--- src/rtl/div_sub_pkg.sv ---
// div_sub_pkg: shared FSM encoding and width helpers for the multiply-add inverse divider
package div_sub_pkg;
    typedef enum logic [2:0] {IDLE, PREP, DIVIDE, FIX, DONE} state_t;
    // d = p - c needs one bit beyond the wider operand so it can never overflow
    function automatic int d_width(int p_w, int c_w);
        return (p_w > c_w ? p_w : c_w) + 1;
    endfunction
    function automatic int cnt_width(int d_w);
        return $clog2(d_w + 1);
    endfunction
endpackage

--- src/rtl/udiv_core.sv ---
// udiv_core: unsigned restoring divider, one quotient bit per step
// clk/rst_n: clock, sync active-low reset; start: load n and dv; step: perform one iteration
// last: current step is the final one; quo/rem: unsigned quotient and remainder
module udiv_core
    import div_sub_pkg::*;
#(
    parameter int N_WIDTH = 49,
    parameter int V_WIDTH = 18
) (
    input  logic               clk,
    input  logic               rst_n,
    input  logic               start,
    input  logic               step,
    input  logic [N_WIDTH-1:0] n,
    input  logic [V_WIDTH-1:0] dv,
    output logic               last,
    output logic [N_WIDTH-1:0] quo,
    output logic [V_WIDTH-1:0] rem
);
    localparam int CW = cnt_width(N_WIDTH);
    logic [V_WIDTH-1:0] dv_r;
    logic [CW-1:0]      cnt;
    logic [V_WIDTH:0]   sh;
    logic               keep;
    // quo starts as the dividend; its top bit feeds the partial remainder while quotient bits enter at the bottom
    assign sh   = {rem, quo[N_WIDTH-1]};
    assign keep = sh >= {1'b0, dv_r};
    assign last = cnt == CW'(N_WIDTH - 1);
    always_ff @(posedge clk) begin
        if (!rst_n) begin
            rem  <= '0;
            quo  <= '0;
            dv_r <= '0;
            cnt  <= '0;
        end else if (start) begin
            rem  <= '0;
            quo  <= n;
            dv_r <= dv;
            cnt  <= '0;
        end else if (step) begin
            rem <= V_WIDTH'(keep ? sh - {1'b0, dv_r} : sh);
            quo <= {quo[N_WIDTH-2:0], keep};
            cnt <= cnt + 1'b1;
        end
    end
endmodule

--- src/rtl/div_sub.sv ---
// div_sub: recovers a = (p - c) / b with remainder, fixed-latency sequential divider
// in_valid/in_ready accept p, b, c; out_valid/out_ready present q, r, div_by_zero, overflow
module div_sub
    import div_sub_pkg::*;
#(
    parameter int A_DATA_WIDTH = 25,
    parameter int B_DATA_WIDTH = 18,
    parameter int C_DATA_WIDTH = 48,
    parameter int P_DATA_WIDTH = 48
) (
    input  logic                    clk,
    input  logic                    rst_n,
    input  logic                    in_valid,
    output logic                    in_ready,
    input  logic [P_DATA_WIDTH-1:0] p,
    input  logic [B_DATA_WIDTH-1:0] b,
    input  logic [C_DATA_WIDTH-1:0] c,
    output logic                    out_valid,
    input  logic                    out_ready,
    output logic [A_DATA_WIDTH-1:0] q,
    output logic [B_DATA_WIDTH-1:0] r,
    output logic                    div_by_zero,
    output logic                    overflow
);
    localparam int DW = d_width(P_DATA_WIDTH, C_DATA_WIDTH);
    localparam logic [DW-1:0] Q_LIM = DW'(1) << (A_DATA_WIDTH - 1);
    state_t                  state, state_nx;
    logic [P_DATA_WIDTH-1:0] p_r;
    logic [B_DATA_WIDTH-1:0] b_r, b_mag, ur, r_fix;
    logic [C_DATA_WIDTH-1:0] c_r;
    logic [DW-1:0]           d, d_mag, uq;
    logic [A_DATA_WIDTH-1:0] q_fix;
    logic                    q_neg, r_neg, dz, last, ovf;
    assign d         = {{(DW-P_DATA_WIDTH){p_r[P_DATA_WIDTH-1]}}, p_r} - {{(DW-C_DATA_WIDTH){c_r[C_DATA_WIDTH-1]}}, c_r};
    assign d_mag     = d[DW-1] ? -d : d;
    assign b_mag     = b_r[B_DATA_WIDTH-1] ? -b_r : b_r;
    assign in_ready  = state == IDLE;
    assign out_valid = state == DONE;
    // a negative quotient may reach magnitude 2^(A-1), a positive one only 2^(A-1)-1
    assign ovf   = q_neg ? uq > Q_LIM : uq >= Q_LIM;
    assign q_fix = ovf ? {q_neg, {(A_DATA_WIDTH-1){!q_neg}}} : (q_neg ? -uq[A_DATA_WIDTH-1:0] : uq[A_DATA_WIDTH-1:0]);
    assign r_fix = r_neg ? -ur : ur;
    udiv_core #(.N_WIDTH(DW), .V_WIDTH(B_DATA_WIDTH)) u_core (
        .clk  (clk),
        .rst_n(rst_n),
        .start(state == PREP),
        .step (state == DIVIDE),
        .n    (d_mag),
        .dv   (b_mag),
        .last (last),
        .quo  (uq),
        .rem  (ur)
    );
    always_comb begin
        state_nx = state;
        case (state)
            IDLE:    state_nx = in_valid ? PREP : IDLE;
            PREP:    state_nx = DIVIDE;
            DIVIDE:  state_nx = last ? FIX : DIVIDE;
            FIX:     state_nx = DONE;
            DONE:    state_nx = out_ready ? IDLE : DONE;
            default: state_nx = IDLE;
        endcase
    end
    always_ff @(posedge clk) begin
        if (!rst_n) begin
            state       <= IDLE;
            p_r         <= '0;
            b_r         <= '0;
            c_r         <= '0;
            q_neg       <= 1'b0;
            r_neg       <= 1'b0;
            dz          <= 1'b0;
            q           <= '0;
            r           <= '0;
            div_by_zero <= 1'b0;
            overflow    <= 1'b0;
        end else begin
            state <= state_nx;
            if (state == IDLE && in_valid) begin
                p_r         <= p;
                b_r         <= b;
                c_r         <= c;
                q           <= '0;
                r           <= '0;
                div_by_zero <= 1'b0;
                overflow    <= 1'b0;
            end
            if (state == PREP) begin
                q_neg <= d[DW-1] ^ b_r[B_DATA_WIDTH-1];
                r_neg <= d[DW-1];
                dz    <= b_r == '0;
            end
            if (state == FIX) begin
                q           <= dz ? '0 : q_fix;
                r           <= dz ? '0 : r_fix;
                div_by_zero <= dz;
                overflow    <= !dz && ovf;
            end
        end
    end
endmodule
--- config.mk ---
export PLATFORM = asap7
export DESIGN_NAME = div_sub
export DESIGN_NICKNAME = d
export VERILOG_FILES = /design/src/rtl/div_sub_pkg.sv /design/src/rtl/udiv_core.sv /design/src/rtl/div_sub.sv
export SDC_FILE = /design/constraint.sdc
export NUM_CORES = 1
export LEC_CHECK = 0
export ABC_AREA = 0
export BUFFER_PORTS_ARGS = -buffer_cell BUFx2_ASAP7_75t_R
export CAP_MARGIN = 5
export CORE_ASPECT_RATIO = 1.75
export CORE_UTILIZATION = 53
export CORNER = TC
export CTS_CLUSTER_DIAMETER = 40
export DETAILED_ROUTE_END_ITERATION = 8
export GPL_TIMING_DRIVEN = 0
export HOLD_SLACK_MARGIN = 6.0
export PLACE_DENSITY = 0.72
export SYNTH_ARGS = -nofsm -noshare
export SYNTH_HDL_FRONTEND = slang
export SYNTH_SLANG_ARGS = --single-unit
--- constraint.sdc ---
# times in ps, capacitances in fF
create_clock -name clk -period 953 [get_ports clk]
set_input_delay 47.65 -clock clk [delete_from_list [all_inputs] [get_ports clk]]
set_output_delay 47.65 -clock clk [all_outputs]
set_load 1 [all_outputs]
---- Word-level counts from Yosys, hierarchy flattened ----
Index checks and enable logic that the tools add are counted.
Widths: inputs -> output; s select.
cells by class
  add/subtract/negate cells ............... 7
  $lt $le $gt $ge ......................... 3
  equal/unequal tests ..................... 5
  reductions and logical operators ........ 9
  multiplexer cells ....................... 22
  bitwise logic cells ..................... 2
operators with widths
  cell                  count
  $mux 49               3
  $mux 25               5
  $mux 18               6
  $ge 49x25->1 const B  1
  $gt 49x25->1 const B  1
  $neg 49->49           1
  $sub 48x48->49        1
  $neg 18->18           2
  $neg 25->25           1
  $ge 19x18->1          1
  $logic_not 18->1      1
  $sub 18x18->18        1
  $pmux 3 s5            1
  $add 6x1->6 const B   1
  $eq 3x2->1 const B    2
  $eq 6x6->1 const B    1
  $mux 1                6
  $reduce_bool 2->1     2
  $eq 3x1->1 const B    1
  $eq 3x3->1 const B    1
  $logic_not 3->1       1
  $mux 3                1
  $logic_and 1x1->1     2
  $logic_not 1->1       2
  3 further kinds       3
word-level totals
  bits in registers ....................... 256
  input bits .............................. 118
  logic and storage cells ................. 63
  output and inout bits ................... 47

---- Logic depth before layout (Yosys ltp) ----
Gate-level depths: netlist of run 1.
  word-level depth ........................ 5
  gate-level depth with buffers ........... 19
  gate-level depth less buffers ........... 17

---- Modules after synthesis ----
From an unflattened synthesis of run 1, not the netlist that was laid out.
unflattened totals
  cells, all modules ...................... 2325
  area, all modules ....................... 282.327 um^2
by module, submodules not included
  module     area each (um^2)  sequential area each (um^2)  cells each  instances
  div_sub    198.273           48.114                       1626        1
  udiv_core  84.054            26.536                       699         1

---- Worst setup path before layout of run 1 ----
OpenSTA, ideal clock, no wires.
  path kind ............................... reg2reg
  from .................................... reg c_r[0]
  to ...................................... reg u_core.quo[46]
  period minus slack after synthesis ...... 579.6 ps
  arrival ................................. 573.3 ps
  stages on the path, launching flop included .. 16
  path slack .............................. 373.4 ps
  buffers on the path ..................... 1
  required time ........................... 946.7 ps
  setup time .............................. 6.3 ps
  path through ............................ DFFHQNx1 > INVx1 > AND2x2 > FAx1 > XNOR2x2 > XNOR2x2 > AND3x1 > NAND3x1 > OR5x1 > OR5x1 > BUFx3 > OR3x1 > OR5x1 > OR5x1 > AND2x2 > OR3x1
between the ends
  word-level cells in the longest chain between the ends .. 4
ends and longest elaborated chain
  what                    line             RTL
  start, declared         div_sub.sv:30    logic [C_DATA_WIDTH-1:0] c_r;
  start signal, assigned  div_sub.sv:70    c_r <= '0;
  start signal, assigned  div_sub.sv:83    c_r <= c;
  $sub 48x48->49 (*)      div_sub.sv:34    assign d = {{(DW-P_DATA_WIDTH){p_r[P_DATA_WIDTH-1]}}, p_r} - {{(DW-C_DATA_WIDTH){c_r[C_DATA_WIDTH-1]}}, c_r};
  $neg 49->49             div_sub.sv:35    assign d_mag = d[DW-1] ? -d : d;
  $mux 49 (*)             div_sub.sv:35
  $mux 49 (*)             udiv_core.sv:35  end else if (start) begin
  end signal, assigned    udiv_core.sv:37  quo <= n;
  end signal, assigned    udiv_core.sv:42  quo <= {quo[N_WIDTH-2:0], keep};
  end, declared           udiv_core.sv:17  output logic [N_WIDTH-1:0] quo,
Mark *: on every way between the ends. The rest lies on a longest branch, timed or not.
A chain may end at the register's enable or synchronous reset.

---- Worst setup path in the final report of run 1 ----
  from .................................... reg c_r[9]
  to ...................................... reg u_core.quo[45]
Same word-level chain as after synthesis.

==> run metrics, run 1 <==
1st-iter DRT viols=457; CP max FO=10; Max VDD drop=approximately 1.6 mV; crit path DAT=just over 700 ps; nets=2748; Worst R2R Start=c_r[9]$_SDFFE_PN0P_; Congestion Overflow GR=0; period utilisation layout=between 60 and 70%; unrepaired setup endpoints after global routing=false; Worst EP required=1025 ps; worst-case clock skew=approximately 13 ps; WP buf/inv=3; most frequent cell after synthesis=DFFHQNx1; WL/cell=2.30 um; CP max stage delay=between 60 and 70 ps; Sequential cell area=~75 um^2; Die H=about 32 um; Worst-path clk slew=19 ps; Cell Count, Final, Fillers Out=roughly 2900; Syn. warnings=1; startpoint types=flip-flop; vias in the first global route=roughly 21000; area grow syn2layout=15.1%; Netlist Area Pre-Place=approximately 280 um^2; P_leak=about 280 nW; worst reg2reg setup slack=between 300 and 400 ps; Die W=19.3 um; Detailed Place HPWL=between 5 and 6 mm; die area=just over 600 um^2; total clock sinks=about 260; Initial Utilization=53.5%; routed vias=around 22000; design area=roughly 320 um^2; Final Hold Viols=0; final worst slack=316 ps; headroom to the max-slew limit=a little over two thirds; crit path from=c_r[9]$_SDFFE_PN0P_; Post-Place Cell Area=slightly below 300 um^2; deepest clock path buffer count=3; Slew @ Worst Pin=~98 ps; largest net degree at the start of global routing=26; max-slew violation count=0; first-pass GRT wire length=roughly 10 mm; asr flop ratio synth=0%; htree depth=1; Port Buffer Count=163; Syn Area/Cell=~0.12 um^2; share of the synthesized area in the top cell type=between 20% and 30%; DRT Wirelength=~6.6 mm; Cells after DPL=about 2600; # rows=between 100 and 150; Synth area leader=DFFHQNx1; Area contributors post-synth=DFFHQNx1 27%, XNOR2x2 8.1%, OA211x2 7.6%, AO21x1 7.2%, AND2x2 6.9%; Setup WS pre-CTS=326 ps; antenna cell count=0; Syn Nets=~2300; detailed-route DRC error count=0; Commonest cells post-synth=256 x DFFHQNx1, 226 x AO21x1, 219 x AND2x2; Fin Setup TNS=0 ps; Top Family by Delay on Critical Path=compound AO/OA/AOI/OAI gates; post-synthesis cell type count=40; status=completed; routability cong.=0.592; sequential fraction of the synthesis area=a little over a quarter; Reg2Reg Capture Point=u_core.quo[45]$_SDFFE_PN0P_; Final ANT Viol Nets=0; 1st-pass router iterations=4; CTS buffer count=16; Crit Path Class=flip-flop to flip-flop; reg2reg path depth=18; CP max-delay cell=DFFHQNx1; root buf cell=BUFx8; Resize count post-CTS=0; Cell Chain, Critical Path=XNOR2x2 -> AND2x2 -> AO32x1 -> AOI211x1 -> OAI21x1 -> AO31x2 -> AO21x1 -> AND3x1 -> NOR2x1 -> MAJx2 -> FAx1 -> BUFx2 -> INVx1 -> BUFx2 -> OA31x2 -> OR3x1 -> AOI21x1 -> OR3x1; Mapped Cells=approximately 2200; top_reg_cell synth=DFFHQNx1; I/O pin cnt=165; All-Layer GR Usage=12.7%; number of cells on the critical path=18; worst hold path class=input port to flip-flop; Final setup viols=0; Pwr Density=4460 mW/mm^2; max cap viols=0; drt via density=~7.6; Max Freq=between 1500 and 2000 MHz; TritonCTS clock tree=done; area occupied by multi-input gates=about 180 um^2; Clk Latency, worst-skew pair=roughly 93 ps; #FFs+latches synth=256; Core Region=between 500 and 600 um^2; # fillers=approximately 2800; minimum clock period=between 600 and 700 ps; share of post-route cells with drive strength above 1=slightly below 50%; Critical Path Sink Type=flip-flop; worst setup path endpoint=u_core.quo[45]$_SDFFE_PN0P_; overall power=between 1 and 1.5 mW
==> sequential cells by signal, indices dropped and copies added, names as in the netlist <==
| name | flops |
|---|---|
| u_core.quo | 49 |
| c_r | 48 |
| p_r | 48 |
| q | 25 |
| b_r | 18 |
| r | 18 |
| u_core.dv_r | 18 |
| u_core.rem | 18 |
| u_core.cnt | 6 |
| state | 3 |
| div_by_zero | 1 |
| dz | 1 |
| overflow | 1 |
| q_neg | 1 |
| r_neg | 1 |
==> layout make-up <==
type / count / share of cell area [%]
Multi-Input combinational cell: 1635 / 57.5
Sequential cell: 256 / 23.5
Timing Repair Buffer: 382 / 8.76
Buffer: 140 / 3.22
Inverter: 195 / 2.69
Tap cell: 222 / 2.04
Clock buffer: 22 / 1.87
Clock inverter: 6 / 0.490
==> metrics by stage <==
stage | util [%] | hold slack (ps)
2_1_floorplan | - | 65.6
3_3_place_gp | 57.1 | 68.1
5_1_grt | 61.6 | 6.17
6_report | 61.6 | 8.95
3_5_place_dp | 57.1 | 69.1
4_1_cts | 61.6 | 6.10
==> how the worst min path moves through the flow <==
stage	start	to	cells past startpoint
after floorplan	state[2]$_SDFF_PN0_	state[0]$_SDFF_PN0_	1
after global placement	u_core.cnt[3]$_SDFFE_PP0P_	u_core.cnt[3]$_SDFFE_PP0P_	2
after detailed placement	r[14]$_SDFFE_PN0P_	r[14]$_SDFFE_PN0P_	2
after CTS	c[46]	c_r[46]$_SDFFE_PN0P_	3
after global routing	b[4]	b_r[4]$_SDFFE_PN0P_	3
final	c[46]	c_r[46]$_SDFFE_PN0P_	3
==> report_power, final <==
group | internal (mW) | total (mW) | switching (mW)
sequential | 0.362 | 0.395 | 0.0327
clock | 0.138 | 0.265 | 0.128
combinational | 0.386 | 0.759 | 0.372
==> worst register-to-register path, stage delays in order, from the launching register on <==
cell and delay, ps:
DFFHQNx1 68, XNOR2x2 44, AND2x2 33, AO32x1 46, AOI211x1 34, OAI21x1 28
AO31x2 38, AO21x1 28, AND3x1 30, NOR2x1 12, MAJx2 35, FAx1 25
BUFx2 37, INVx1 16, BUFx2 33, OA31x2 45, OR3x1 33, AOI21x1 14
OR3x1 17
==> what timing repair did <==
item | in CTS | in global routing
hold endpoints to repair | 115 | 0
hold buffers | 219 | 0
setup buffers | 0 | 0
==> routing by layer <==
metal / global-route usage [%] / wire length [um]
M4: 1.84 / 354
M3: 33.0 / 3940
M7: 0 / 0
M2: 22.0 / 2040
M5: 3.09 / 236
M6: 0 / 0
==> placed cells by master, fill, tap and decap left out, drive strengths merged, types with 9 or more instances in the layout <==
master  count
BUF       544
DFFHQN    256
AO21      227
AND2      221
INV       198
OA211     180
XNOR2     142
NAND2     139
AND3       97
OAI22      91
OA21       85
OR3        70
AO22       37
OAI21      34
NOR2       33
XOR2       31
OR2        25
AND4       24
AO221      23
AO32       20
MAJ        18
AND5       18
AOI21      17
NAND3      17
OA31       16
OR5        13
NOR3       12
AOI22       9
==> kinds of logic (layout without fill, tap and decap cells) <==
logic type / after synthesis / after routing / synth area share (%)
simple gates: 677 / 677 / 22.7
buf+inv: 335 / 745 / 6.80
flops: 256 / 256 / 27.0
xor+xnor: 173 / 173 / 10.1
fa+ha+maj: 22 / 22 / 1.15
compound gates: 763 / 763 / 32.2
(Power assumes the default switching activity.)
==> run 2, diff against run 1 <==
Clock period 953 ps to 630 ps, I/O delays scaled along.
==> run 2 against run 1 <==
Effect of this change:
- critical endpoint unchanged
- die area unchanged
- via count up 3.5%
- global-route usage up 0.31 points
- register-to-register slack worse by 300 ps
- clock skew down 0.31 ps
- combinational power up 54%
- power up 53%
==> run metrics, run 2 (synthesis gave the netlist of run 1 again) <==
period utilisation layout=97.7% (+31 points); first-pass GRT wire length=10.5 mm (+2.5%); headroom to the max-slew limit=68.4% (-0.95 points); P_sw=812 uW (+53%); Initial Utilization=53.5% (unchanged); sw frac=37.4% (-0.10 points); Final Hold Viols=0 (unchanged); Final setup viols=0 (unchanged); die area=620 um^2 (unchanged); Critical Path Sink Type=flip-flop; total clock sinks=256 (unchanged); Core Region=516 um^2 (unchanged); Slew @ Worst Pin=101 ps (+3.04 ps); worst-case clock skew=12.6 ps (-0.306 ps); commonest non-fill, non-tap cell in the layout=BUFx2; M2 Wirelength=2.06 mm (+0.78%); drt via density=7.54 (-0.49%); Final ANT Viol Nets=0 (unchanged); P_leak=290 nW (+3.8%); Fin Setup TNS=0 ps (unchanged); unrepaired setup endpoints after global routing=false; routability cong.=0.592 (unchanged); vias in the first global route=21600 (+3.1%); Pwr Density=6650 mW/mm^2 (+49%); deepest clock path buffer count=3 (unchanged); largest registers=u_core.quo (49), c_r (48), p_r (48); Max VDD drop=2.43 mV (+52%); nets=2863 (+4.2%); Die H=32.2 um (unchanged); WL/cell=2.27 um (-1.4%); Cell Count, Final, Fillers Out=2973 (+4.0%); Comb power frac=54.0% (+0.5 points); Flop pwr share=27.5% (-0.3 points); Clock power frac=18.5% (-0.2 points); Setup WS pre-CTS=2.98 ps (-323 ps); antenna cell count=0 (unchanged); M3 WL=4.07 mm (+3.1%); worst hold path class=input port to flip-flop; Max Freq=1620 MHz (+3.4%); TritonCTS clock tree=done; Reg with most FFs=u_core.quo; Power Internal=1.36 mW (+53%); largest net degree at the start of global routing=26 (unchanged); max reg flops=49 (unchanged); Clk Latency, worst-skew pair=93 ps (about the same); # rows=111 (unchanged); 1st-iter DRT viols=408 (-11%); Crit Path Class=flip-flop to flip-flop; status=completed; Cells after DPL=2611 (unchanged); CTS buffer count=16 (unchanged); 1st-pass router iterations=4 (unchanged); Die W=19.3 um (unchanged); Worst-path clk slew=20 ps (about the same); final worst slack=14.2 ps (-302 ps); routed vias=22400 (+3.5%); minimum clock period=616 ps (-20.8 ps); CP max FO=6 (-4); htree depth=1 (unchanged); Congestion Overflow GR=0 (unchanged); max-slew violation count=0 (unchanged); Worst EP required=709 ps (-315 ps); I/O pin cnt=165 (unchanged); root buf cell=BUFx8; detailed-route DRC error count=0 (unchanged); Detailed Place HPWL=5.38 mm (unchanged); max cap viols=0 (unchanged); Port Buffer Count=163 (unchanged); commonest cells after routing, fill and taps aside=624 x BUFx2, 256 x DFFHQNx1, 226 x AO21x1; All-Layer GR Usage=13.0% (+0.31 points); area grow syn2layout=18.2%; share of post-route cells with drive strength above 1=50.9% (+2.3 points); M4 wire len=385 um (+8.8%); startpoint types=flip-flop; DRT Wirelength=6.75 mm (+2.6%); crit path DAT=695 ps (-13 ps)
run 2: changes by cell type in the layout (fill, tap and decap cells not counted), sizes merged:
cell  before  now
BUF      544  659
run 2: area by class of cell:
type / count / area (um^2)
plain buffers: 140 / 10.3
clock buffers: 22 / 5.93
clock inverters: 6 / 1.56
fillers: 2755 / 190
inverters: 195 / 8.56
multi-input cells: 1635 / 183
flip-flops and latches: 256 / 74.6
well taps: 222 / 6.47
repair buffers: 497 / 36.4
run 2: final timing paths:
path / from / end / slack, ps / cells after the start
min reg2reg: state[2]$_SDFF_PN0_ / state[0]$_SDFF_PN0_ / 67 / 1
max: c_r[0]$_SDFFE_PN0P_ / u_core.quo[45]$_SDFFE_PN0P_ / 14 / 15
max reg2reg: c_r[0]$_SDFFE_PN0P_ / u_core.quo[45]$_SDFFE_PN0P_ / 14 / 15
min: p[38] / p_r[38]$_SDFFE_PN0P_ / 8 / 4
run 2: power by group through the flow:
stage / Sequential (mW) / Combinational (mW) / Clock, mW
detailed placement: 0.615 / 1.12 / 0
floorplan: 0.608 / 0.987 / 0
global placement: 0.614 / 1.11 / 0
finish: 0.598 / 1.17 / 0.401
global route: 0.600 / 1.22 / 0.415
CTS: 0.599 / 1.16 / 0.402
run 2: routing by layer:
| layer | GRT usage [%] | vias up | share of wire [%] |
|---|---|---|---|
| M7 | 0 | - | 0 |
| M6 | 0 | 0 | 0 |
| M5 | 3.09 | 0 | 3.5 |
| M4 | 1.79 | 168 | 5.7 |
| M3 | 33.8 | 958 | 60 |
| M2 | 22.6 | 12300 | 31 |
| M1 | - | 8949 | - |
run 2: what timing repair did:
| action | in CTS | in global routing |
|---|---|---|
| hold buffers | 322 | 3 |
| gates resized for setup | 1 | 4 |
| setup buffers | 1 | 8 |
| endpoints found under the setup margin | 3 | 13 |
| endpoints found under the hold margin | 116 | 3 |
| pin swaps | 1 | 5 |
run 2: critical path: stages, from the launching register on:
cell      delay, ps
DFFHQNx1         58
INVx2            14
AND2x2           25
FAx1             34
XNOR2x2          44
XNOR2x2          30
AND3x2           37
NAND3x1          17
OR5x1            52
OR5x1            54
OR5x1            49
BUFx3            26
OR5x1            55
OR5x1            55
AND4x1           23
OR3x1            28
run 2: per-stage QoR:
stage               utilization (%)  total power [mW]  area (um^2)  hold WS, ps
finish                         63.3              2.17          327         7.84
global route                   63.3              2.23          327         6.65
CTS                            63.1              2.16          326         6.01
detailed placement             57.1              1.73          295         67.4
global placement               57.1              1.72          295         67.2
floorplan                         -              1.59          276         50.9
